==> config.mk <==
export PLATFORM = ihp-sg13g2
export DESIGN_NAME = dsdmnist_nlane_macc
export DESIGN_NICKNAME = d
export VERILOG_FILES = /design/src/rtl/dsdmnist_pkg.sv /design/src/rtl/dsdmnist_addtree.sv /design/src/rtl/dsdmnist_nlane_macc.sv
export SDC_FILE = /design/constraint.sdc
export NUM_CORES = 1
export LEC_CHECK = 0
export BUFFER_PORTS_ARGS = -buffer_cell sg13g2_buf_2
export CAP_MARGIN = 20
export CORE_UTILIZATION = 30
export DETAILED_ROUTE_END_ITERATION = 8
export GPL_TIMING_DRIVEN = 0
export PLACE_DENSITY = 0.45
export SYNTH_ARGS = -nofsm -noshare
export SYNTH_HDL_FRONTEND = slang
export SYNTH_SLANG_ARGS = --single-unit
==> constraint.sdc <==
create_clock -name i_CLK -period 4.4 [get_ports i_CLK]
set_input_delay 0.44 -clock i_CLK [delete_from_list [all_inputs] [get_ports i_CLK]]
set_output_delay 0.44 -clock i_CLK [all_outputs]
set_load 0.03 [all_outputs]
==> src/rtl/dsdmnist_pkg.sv <==
// Shared types and constants for the N-lane multiply-accumulate block.
// Holds the FSM state encoding, the beat-to-valid latency and the shift-field width.
package dsdmnist_pkg;

  typedef enum logic [1:0] {
    S_IDLE  = 2'd0,
    S_RUN   = 2'd1,
    S_DRAIN = 2'd2,
    S_OUT   = 2'd3
  } state_t;

  localparam int LATENCY = 4;
  localparam int SHIFT_W = 5;

endpackage

==> src/rtl/dsdmnist_addtree.sv <==
// Registered signed reduction of LANES product terms into one lane sum.
// The valid flag travels with the registered sum.
module dsdmnist_addtree
  import dsdmnist_pkg::*;
#(
  parameter int LANES = 4,
  parameter int IW    = 16,
  parameter int OW    = IW + $clog2(LANES)
) (
  input  logic                 i_CLK,
  input  logic                 i_RST,
  input  logic                 i_vld,
  input  logic signed [IW-1:0] i_terms [LANES],
  output logic signed [OW-1:0] o_sum,
  output logic                 o_vld
);

  logic signed [OW-1:0] w_sum;

  always_comb begin
    w_sum = '0;
    for (int i = 0; i < LANES; i++) begin
      w_sum = w_sum + OW'(i_terms[i]);
    end
  end

  // stage p1: lane sum
  always_ff @(posedge i_CLK) begin
    if (i_vld) o_sum <= w_sum;
  end

  always_ff @(posedge i_CLK) begin
    if (i_RST) o_vld <= 1'b0;
    else       o_vld <= i_vld;
  end

endmodule

==> src/rtl/dsdmnist_nlane_macc.sv <==
// N-lane signed dot-product engine: multiply, reduce, accumulate, then
// requantise (bias, arithmetic shift, optional ReLU, saturation) into one result.
module dsdmnist_nlane_macc
  import dsdmnist_pkg::*;
#(
  parameter int LANES  = 4,
  parameter int OPW    = 8,
  parameter int ACCW   = 32,
  parameter int LENW   = 10,
  parameter     USEDSP = "no"
) (
  input  logic                   i_CLK,
  input  logic                   i_RST,
  input  logic                   i_START,
  input  logic [LENW-1:0]        i_LEN,
  input  logic signed [ACCW-1:0] i_BIAS,
  input  logic [SHIFT_W-1:0]     i_SHIFT,
  input  logic                   i_RELU,
  input  logic                   i_VALID,
  output logic                   o_READY,
  input  logic signed [OPW-1:0]  i_OPSET0 [0:LANES-1],
  input  logic signed [OPW-1:0]  i_OPSET1 [0:LANES-1],
  output logic                   o_VALID,
  input  logic                   i_OUT_READY,
  output logic signed [OPW-1:0]  o_RESULT,
  output logic signed [ACCW-1:0] o_ACC,
  output logic                   o_BUSY
);

  localparam int PW = 2 * OPW;
  localparam int SW = PW + $clog2(LANES);
  localparam logic signed [ACCW:0] RMAX = (ACCW+1)'((2 ** (OPW - 1)) - 1);
  localparam logic signed [ACCW:0] RMIN = ~RMAX;

  state_t                  r_state;
  logic [LENW-1:0]         r_len;
  logic [LENW-1:0]         r_cnt;
  logic signed [ACCW-1:0]  r_bias;
  logic [SHIFT_W-1:0]      r_shift;
  logic                    r_relu;
  (* use_dsp = USEDSP *)
  logic signed [PW-1:0]    r_prod_p0 [LANES];
  logic                    r_vld_p0;
  logic signed [SW-1:0]    w_sum_p1;
  logic                    w_vld_p1;
  (* use_dsp = USEDSP *)
  logic signed [ACCW-1:0]  r_acc_p2;
  logic                    r_drained;
  logic signed [OPW-1:0]   r_result;
  logic                    w_start;
  logic                    w_beat;
  logic                    w_last;

  function automatic logic signed [OPW-1:0] sat(input logic signed [ACCW:0] v);
    if (v > RMAX)      return RMAX[OPW-1:0];
    else if (v < RMIN) return RMIN[OPW-1:0];
    else               return v[OPW-1:0];
  endfunction

  // acc + bias is formed one bit wider so the sum itself never wraps
  function automatic logic signed [OPW-1:0] requant(input logic signed [ACCW-1:0] acc,
                                                    input logic signed [ACCW-1:0] bias,
                                                    input logic [SHIFT_W-1:0] sh,
                                                    input logic relu);
    logic signed [ACCW:0] v;
    v = {acc[ACCW-1], acc} + {bias[ACCW-1], bias};
    v = v >>> sh;
    if (relu && v[ACCW]) v = '0;
    return sat(v);
  endfunction

  assign w_start = (r_state == S_IDLE) && i_START;
  assign w_beat  = i_VALID && o_READY;
  assign w_last  = w_beat && (r_cnt == r_len - 1'b1);

  always_ff @(posedge i_CLK) begin
    if (w_start) begin
      r_len   <= i_LEN;
      r_bias  <= i_BIAS;
      r_shift <= i_SHIFT;
      r_relu  <= i_RELU;
    end
  end

  // stage p0: per-lane products
  always_ff @(posedge i_CLK) begin
    if (w_beat) begin
      for (int i = 0; i < LANES; i++) begin
        r_prod_p0[i] <= i_OPSET0[i] * i_OPSET1[i];
      end
    end
  end

  dsdmnist_addtree #(
    .LANES (LANES),
    .IW    (PW),
    .OW    (SW)
  ) u_addtree (
    .i_CLK   (i_CLK),
    .i_RST   (i_RST),
    .i_vld   (r_vld_p0),
    .i_terms (r_prod_p0),
    .o_sum   (w_sum_p1),
    .o_vld   (w_vld_p1)
  );

  // stage p2: accumulator; r_drained rises one cycle after p0/p1 have emptied in DRAIN
  always_ff @(posedge i_CLK) begin
    if (i_RST) begin
      r_state   <= S_IDLE;
      r_cnt     <= '0;
      r_vld_p0  <= 1'b0;
      r_drained <= 1'b0;
      r_acc_p2  <= '0;
      r_result  <= '0;
    end else begin
      r_vld_p0  <= w_beat;
      r_drained <= (r_state == S_DRAIN) && !r_vld_p0 && !w_vld_p1;
      if (w_start)       r_acc_p2 <= '0;
      else if (w_vld_p1) r_acc_p2 <= r_acc_p2 + ACCW'(w_sum_p1);
      case (r_state)
        S_IDLE: begin
          if (i_START) begin
            r_cnt   <= '0;
            r_state <= (i_LEN == '0) ? S_DRAIN : S_RUN;
          end
        end
        S_RUN: begin
          if (w_beat) begin
            r_cnt <= r_cnt + 1'b1;
            if (w_last) r_state <= S_DRAIN;
          end
        end
        S_DRAIN: begin
          if (r_drained) begin
            r_state  <= S_OUT;
            r_result <= requant(r_acc_p2, r_bias, r_shift, r_relu);
          end
        end
        S_OUT: begin
          if (i_OUT_READY) r_state <= S_IDLE;
        end
        default: r_state <= S_IDLE;
      endcase
    end
  end

  assign o_READY  = (r_state == S_RUN);
  assign o_VALID  = (r_state == S_OUT);
  assign o_BUSY   = (r_state != S_IDLE);
  assign o_RESULT = r_result;
  assign o_ACC    = r_acc_p2;

endmodule

==> impl_metrics.ini, run 1 <==
[run_status]
status = complete, but fails checks
failed_checks = max-fanout violations

[worst_setup_path]
crit_required_ps = 4590
start_kind = register
path_common_cell = o21ai_1
r2r_start = o_ACC[1]$_SDFFE_PP0P_
crit_type = reg -> reg
cp_num_buf_inv = 5
timing.reg2reg.setup_slack_ps = 560
cpMaxStageDelayCell = mux4_1
worstReg2RegEnd = o_RESULT[3]$_SDFFE_PP0P_
worstPathCellList = buf_16 > a22oi_1 > o21ai_1 > nand3_1 > a21oi_2 > o21ai_1 > buf_2 > a221oi_1 > o21ai_1 > buf_2 > a21o_1 > buf_1 > nand2_1 > a21oi_1 > xnor2_1 > mux4_1 > mux2_1 > a221oi_1 > nand3_1 > or4_1 > nor3_1 > a21oi_1 > buf_4 > a21o_1
critical-path-max-stage-delay_ps = 270
crit_path_max_fanout = 8
path_delay_family = compound AO/OA/AOI/OAI gates
critPathArrivalTime_ps = 4030
cp-end-kind = register
worst_r2r_path_depth = 24

[layout]
final_cell_mix = buf_1, nand2_1, xnor2_1
area_growth_pct = 11.5
final_common_cell = buf_1
antennaDiodeCount = 0
drive_gt1_frac = 0.0617
final_nets = 4897
stdcell_count = 4785

[job]
drv_cap = 0

[clocking]
cts_max_level = 5
clkSinkCount = 185
post_cts_resized = 0
path_clk_slew_ps = 20
postCtsSetupBuffers = 0
holdBufCountCts = 0
clk_latency_ps = 310
clockBufferDepth = 3
cts_buffers = 49
cts_tree = built
root_buffer = buf_16

[route]
wl_mm = 124
drcViolationCount = 0
wire_per_inst_um = 25.9
num_vias = 28211
drtPass1Iterations = 5
vias_per_cell = 5.90
drt-initial-drc-count = 1327
ant_nets = 0

[floorplan]
tap_cells = 0
die_h_um = 443
core_um2 = 165000
start_util = 0.303
die_x_um = 443
rows = 107
io_pins = 160
die_area_um2 = 196000

[placement]
portBuffers = 97
place_hpwl_mm = 104
place_congestion = 0.491
dp.cells = 4729

[timing]
hold_violations = 0
slew_headroom = 0.850
max_slew.worst_pin.slew_ps = 375
skew_ps = 9.99
drv_fanout = 1
finalCriticalPeriod_ps = 3840
fmax_ghz = 0.261
drv_slew = 0
setup_violations = 0
grt_setup_unrepaired = false
tns_ps = 0
finalCritPeriodShare = 0.872

[logic_synthesis]
ys_types = 38
netlist_instances = 4271
synth-seq-cells = 185
synth.avg_cell_area_um2 = 11.7
syn_area_um2 = 50000
yosysSeqAreaShare = 0.181
synthFlopType = dfrbpq_1
ys_warn_count = 1

[min_path]
hp-start = u_addtree.o_sum[3]$_DFFE_PP_
min_to = u_addtree.o_sum[3]$_DFFE_PP_
hold_depth = 2
hp-class = reg -> reg

[global_routing]
grt_antenna_before_repair = 0
grt_usage = 0.0811
grt_max_degree = 17
grt-ovfl-total = 0
grt_pass1_wl_mm = 191
grt_pass1_vias = 28812

[power_and_ir_drop]
cellLeakagePower_nw = 7020
peakVddDrop_uv = 8100
power_density_nw_per_um2 = 232
cells in the mapped netlist (all sizes together) (88+ instances only):
cell	number	area (µm²)
xor2	188	2730
a21oi	292	2700
xnor2	468	6790
nor3	95	876
o21ai	452	4100
nand2	557	4060
buf	528	4410
nor2	410	2980
nand3	88	798
and2	121	1100
mux2	110	2000
dfrbpq	185	9060
inv	141	771
worst register-to-register path, delay by kind of cell, from the launching register on:
family	cells	stage delay, ps
multiplexers	2	430
XOR/XNOR	1	160
flip-flops	1	240
AND/OR/NAND/NOR	5	740
AO/OA/AOI/OAI	11	1550
buffers and inverters	5	570
sequential cells by signal (all words and copies together) (netlist names):
signal	cells
u_addtree.o_sum	18
u_addtree.o_vld	1
o_ACC	32
r_relu	1
r_shift	5
r_bias	32
r_drained	1
r_cnt	10
r_len	10
r_state	2
o_RESULT	8
r_vld_p0	1
r_prod_p0	64
worst max-delay path by stage:
stage / start / to / slack, ps / cells past startpoint
CTS: o_ACC[1]$_SDFFE_PP0P_ / o_RESULT[0]$_SDFFE_PP0P_ / 550 / 24
floorplan: o_ACC[1]$_SDFFE_PP0P_ / o_RESULT[0]$_SDFFE_PP0P_ / 1190 / 24
detailed placement: i_OPSET0[10] / r_prod_p0[30]$_DFFE_PP_ / 320 / 25
finish: o_ACC[1]$_SDFFE_PP0P_ / o_RESULT[3]$_SDFFE_PP0P_ / 560 / 24
global route: i_OPSET0[10] / r_prod_p0[30]$_DFFE_PP_ / 260 / 25
global placement: o_ACC[1]$_SDFFE_PP0P_ / o_RESULT[0]$_SDFFE_PP0P_ / 530 / 24
area by class of cell:
type	count	area, µm²
Fill cell	11322	109000
Multi-Input combinational cell	3416	35800
Sequential cell	185	9060
Buffer	528	4410
Clock buffer	49	2220
Timing Repair Buffer	274	2160
Tie cell	185	1340
Inverter	141	771
Clock inverter	7	38.1
power breakdown:
group | total [W] | internal (W) | switching (W)
registers | 0.00300 | 0.00289 | 0.000111
logic | 0.00760 | 0.00322 | 0.00439
clock network | 0.00231 | 0.00162 | 0.000682
stage by stage:
| stage | cell area (µm²) | power, W | setup WS [ps] | hold slack, ps | utilization |
|---|---|---|---|---|---|
| finish | 55800 | 0.0129 | 564 | 304 | 0.338 |
| global route | 55800 | 0.0140 | 265 | 256 | 0.338 |
| CTS | 55800 | 0.0130 | 547 | 267 | 0.338 |
| detailed placement | 53500 | 0.0106 | 318 | 301 | 0.324 |
| global placement | 52200 | 0.0105 | 526 | 304 | 0.316 |
| floorplan | 51300 | 0.00902 | 1190 | 281 | - |
routing by layer:
metal,vias to the layer above,global-route usage,wire (µm)
Metal5,-,0,60
Metal4,6,0.000739,3150
Metal3,454,0.133,55200
Metal2,12675,0.196,65500
Metal1,15076,-,-
logic make-up after synthesis:
| family | Yosys count | share of synthesized area |
|---|---|---|
| AOI/OAI and AO/OA | 975 | 0.194 |
| xor gates and xnor gates | 656 | 0.190 |
| buffers and inverters | 669 | 0.104 |
| DFF | 185 | 0.181 |
| muxes | 127 | 0.0529 |
| other | 1 | 0.000145 |
| and+or+nand+nor | 1658 | 0.278 |
Note: power is estimated with default switching activity, not from simulation.
==> run 2, diff against run 1 <==
- CTS_BUF_LIST: unset -> sg13g2_buf_4 sg13g2_buf_8
==> run 2 against run 1 <==
  * The run still ends with max-fanout violations unresolved
  * Core utilization is 0.65 points lower
  * Non-clock buffer count unchanged
  * Sequential cell count stayed put
  * Worst setup slack got worse by 16 ps
  * Clock power down 41%
  * Clock skew about the same
  * Clock-buffer cell count stayed put
  * Final cell count unchanged
  * Via count about the same
  * Maximum frequency fell by 0.41%
  * Largest cell class unchanged
==> impl_metrics.ini, run 2 (synthesis gave the netlist of run 1 again) <==
[layout]
final_cell_mix = buf_1, nand2_1, xnor2_1
stdcell_count = 4785
final_nets = 4897
largest-register = r_prod_p0
final_common_cell = buf_1
fin_util = 0.331
drive_gt1_frac = 0.0617
antennaDiodeCount = 0
area_growth_pct = 9.39
largest_reg_flops = 64

[worst_setup_path]
cp-end-kind = register
crit_path_max_fanout = 8
start_kind = register
crit_type = reg -> reg
crit_required_ps = 4630
critPathArrivalTime_ps = 4080

[clocking]
clkSinkCount = 185
postCtsSetupBuffers = 0
holdBufCountCts = 0
cts_max_level = 5
cts_tree = built
clockBufferDepth = 3
root_buffer = buf_8
path_clk_slew_ps = 30
clk_latency_ps = 350
post_cts_resized = 0
cts_buffers = 49

[route]
drt-initial-drc-count = 1307
drcViolationCount = 0
num_vias = 28234
wl_mm = 124
drtPass1Iterations = 4
vias_per_cell = 5.90
ant_nets = 0
wire_per_inst_um = 25.8

[timing]
drv_slew = 0
drv_fanout = 1
tns_ps = 0
slew_headroom = 0.848
skew_ps = 10.4
finalCriticalPeriod_ps = 3850
hold_violations = 0
fmax_ghz = 0.260
max_slew.worst_pin.slew_ps = 382
finalWorstSetupSlack_ps = 548
setup_violations = 0
finalCritPeriodShare = 0.875
grt_setup_unrepaired = false

[min_path]
hp-class = in -> reg

[placement]
dpl_worst_slack_ps = 318
place_congestion = 0.491
dp.cells = 4729
place_hpwl_mm = 104
portBuffers = 97

[floorplan]
die_h_um = 443
tap_cells = 0
start_util = 0.303
die_x_um = 443
die_area_um2 = 196000
io_pins = 160
core_um2 = 165000
rows = 107

[run_status]
status = complete, but fails checks
failed_checks = max-fanout violations

[job]
drv_cap = 0

[global_routing]
grt_pass1_wl_mm = 191
grt_max_degree = 17
grt_pass1_vias = 28803
grt_antenna_before_repair = 0
grt_usage = 0.0810
grt-ovfl-total = 0

[power_and_ir_drop]
peakVddDrop_uv = 8070
cellLeakagePower_nw = 7050
power_density_nw_per_um2 = 219
run 2: cell types whose count changed in the layout (fill, tap and decap cells not counted):
cell and change:
buf_16 -49, buf_8 +49
run 2: cell type report:
type | instances | area (µm²)
buffer | 528 | 4410
clock buffer | 49 | 1160
clock inverter | 7 | 38.1
fill | 11422 | 110000
inverter | 141 | 771
multi-input combinational | 3416 | 35800
sequential | 185 | 9060
tie | 185 | 1340
timing repair buffer | 274 | 2160
run 2: worst paths after layout:
check,cells after the start,from,end,slack [ps]
min reg2reg,2,u_addtree.o_sum[3]$_DFFE_PP_,u_addtree.o_sum[3]$_DFFE_PP_,310
max,24,o_ACC[1]$_SDFFE_PP0P_,o_RESULT[1]$_SDFFE_PP0P_,550
min,2,i_BIAS[27],r_bias[27]$_DFFE_PP_,280
max reg2reg,24,o_ACC[1]$_SDFFE_PP0P_,o_RESULT[1]$_SDFFE_PP0P_,550
run 2: through the flow:
stage	hold slack, ps	power [W]	cell area, µm²
floorplan	281	0.00902	51300
global placement	304	0.0105	52200
detailed placement	301	0.0106	53500
CTS	240	0.0121	54700
global route	221	0.0131	54700
finish	284	0.0120	54700
run 2: worst max-delay path, stage by stage, from the launching register on:
cell and delay, ps:
dfrbpq_1 240, buf_16 110, a22oi_1 80, o21ai_1 170, nand3_1 190, a21oi_2 190, o21ai_1 80, buf_2 90
a221oi_1 210, o21ai_1 200, buf_2 150, a21o_1 110, buf_1 100, nand2_1 100, a21oi_1 120, xnor2_1 160
mux4_1 260, mux2_1 160, a221oi_1 230, nand3_1 120, or4_1 230, nor3_1 100, a21oi_1 70, buf_4 120
a21o_1 110
run 2: report_power, final:
group | total (W) | switching, W | internal [W]
Clock | 0.00137 | 0.000543 | 0.000822
Combinational | 0.00759 | 0.00437 | 0.00322
Sequential | 0.00300 | 0.000111 | 0.00289
run 2: per-layer routing:
metal   global-route usage  routed length (µm)
Metal5                   0                  28
Metal4            0.000739                3240
Metal2               0.195               65200
Metal3               0.133               55200
==> run 3, diff against run 2 <==
- BUFFER_PORTS_ARGS: -buffer_cell sg13g2_buf_2 -> -buffer_cell sg13g2_buf_1
==> run 3 against run 2 <==
  * The flow still finishes with violations (max-fanout violations)
  * Design area decreased by 0.32%
  * Non-clock buffer count unchanged
  * Sequential power about the same
  * Largest power group unchanged
==> impl_metrics.ini, run 3 (synthesis gave the netlist of run 1 again) <==
[floorplan]
core_um2 = 165000
tap_cells = 0
rows = 107
die_h_um = 443
die_area_um2 = 196000
start_util = 0.303
die_x_um = 443
io_pins = 160

[layout]
antennaDiodeCount = 0
multi_input_area_um2 = 35800
fill_cells = 11395
fin_util = 0.330
seq_area_um2 = 9060
largest_reg_flops = 64
final_cell_mix = buf_1, nand2_1, xnor2_1
fin_area_um2 = 54500
largest-register = r_prod_p0
stdcell_count = 4785
final_nets = 4897
area_growth_pct = 9.03
final_common_cell = buf_1
drive_gt1_frac = 0.0414

[placement]
portBuffers = 97
dp.cells = 4729
postPlaceCellArea_um2 = 53300
place_hpwl_mm = 104
place_congestion = 0.492

[worst_setup_path]
start_kind = register
critPathArrivalTime_ps = 4080
cp-end-kind = register
worstPathCellList = buf_16 > a22oi_1 > o21ai_1 > nand3_1 > a21oi_2 > o21ai_1 > buf_2 > a221oi_1 > o21ai_1 > buf_2 > a21o_1 > buf_1 > nand2_1 > a21oi_1 > xnor2_1 > mux4_1 > mux2_1 > a221oi_1 > nand3_1 > or4_1 > nor3_1 > a21oi_1 > buf_4 > a21o_1
crit_path_max_fanout = 8
cpMaxStageDelayCell = mux4_1
path_common_cell = o21ai_1
crit_type = reg -> reg
critical-path-max-stage-delay_ps = 270
crit_required_ps = 4630

[route]
ant_nets = 0
wl_metal4_mm = 3.65
num_vias = 28101
wl_metal3_mm = 54.8
drcViolationCount = 0
vias_per_cell = 5.87
drtPass1Iterations = 7
drt-initial-drc-count = 1327
wl_metal2_mm = 64.3
wire_per_inst_um = 25.7
wl_mm = 123

[power_and_ir_drop]
peakVddDrop_uv = 13200
power_w = 0.0119
power_density_nw_per_um2 = 219
cellLeakagePower_nw = 7060

[clocking]
post_cts_resized = 0
cts_buffers = 49
path_clk_slew_ps = 30
cts_max_level = 5
postCtsSetupBuffers = 0
clkSinkCount = 185
cts_tree = built
clockBufferDepth = 3
root_buffer = buf_8
holdBufCountCts = 0
clk_latency_ps = 350

[global_routing]
grt_max_degree = 17
grt_usage = 0.0801
grt-ovfl-total = 0
grt_pass1_wl_mm = 188
grt_antenna_before_repair = 0
grt_pass1_vias = 28384

[timing]
hold_violations = 0
fmax_ghz = 0.260
max_slew.worst_pin.slew_ps = 379
setup_violations = 0
skew_ps = 8.64
finalCriticalPeriod_ps = 3850
grt_setup_unrepaired = false
slew_headroom = 0.849
drv_fanout = 1
finalCritPeriodShare = 0.875
drv_slew = 0
tns_ps = 0

[run_status]
status = complete, but fails checks
failed_checks = max-fanout violations

[min_path]
hp-class = in -> reg

[job]
drv_cap = 0
## run 3: final timing paths
path / from / endpoint / slack [ps] / depth (start not counted)
max: o_ACC[1]$_SDFFE_PP0P_ / o_RESULT[6]$_SDFFE_PP0P_ / 550 / 24
min: i_BIAS[29] / r_bias[29]$_DFFE_PP_ / 280 / 2
max reg2reg: o_ACC[1]$_SDFFE_PP0P_ / o_RESULT[6]$_SDFFE_PP0P_ / 550 / 24
min reg2reg: r_prod_p0[6]$_DFFE_PP_ / r_prod_p0[6]$_DFFE_PP_ / 320 / 2
## run 3: power breakdown
part           internal, W  total (W)  switching [W]
clock             0.000821    0.00136       0.000535
combinational      0.00321    0.00757        0.00436
sequential         0.00289    0.00300       0.000112
## run 3: layout make-up
cell class / count / area share
multi-input combinational: 3416 / 0.656
timing repair buffer: 274 / 0.0365
tie: 185 / 0.0246
clock buffer: 49 / 0.0212
buffer: 528 / 0.0810
inverter: 141 / 0.0141
sequential: 185 / 0.166
clock inverter: 7 / 0.000699
## run 3: critical path: cells and delay by family (launching register included)
family / cells / cell delay, ps
buf+inv: 5 / 570
mux: 2 / 440
xor+xnor: 1 / 150
simple gates: 5 / 750
flops: 1 / 240
compound gates: 11 / 1570
## run 3: per-layer routing
metal / GRT usage / share of wire
Metal2: 0.191 / 0.52
Metal3: 0.132 / 0.45
Metal4: 0.00306 / 0.030
Metal5: 0 / 0.00042
## run 3: per-stage QoR
stage	setup WS [ps]	hold WS, ps
global route	130	216
detailed placement	338	310
floorplan	1190	281
finish	550	284
global placement	539	303
CTS	499	228
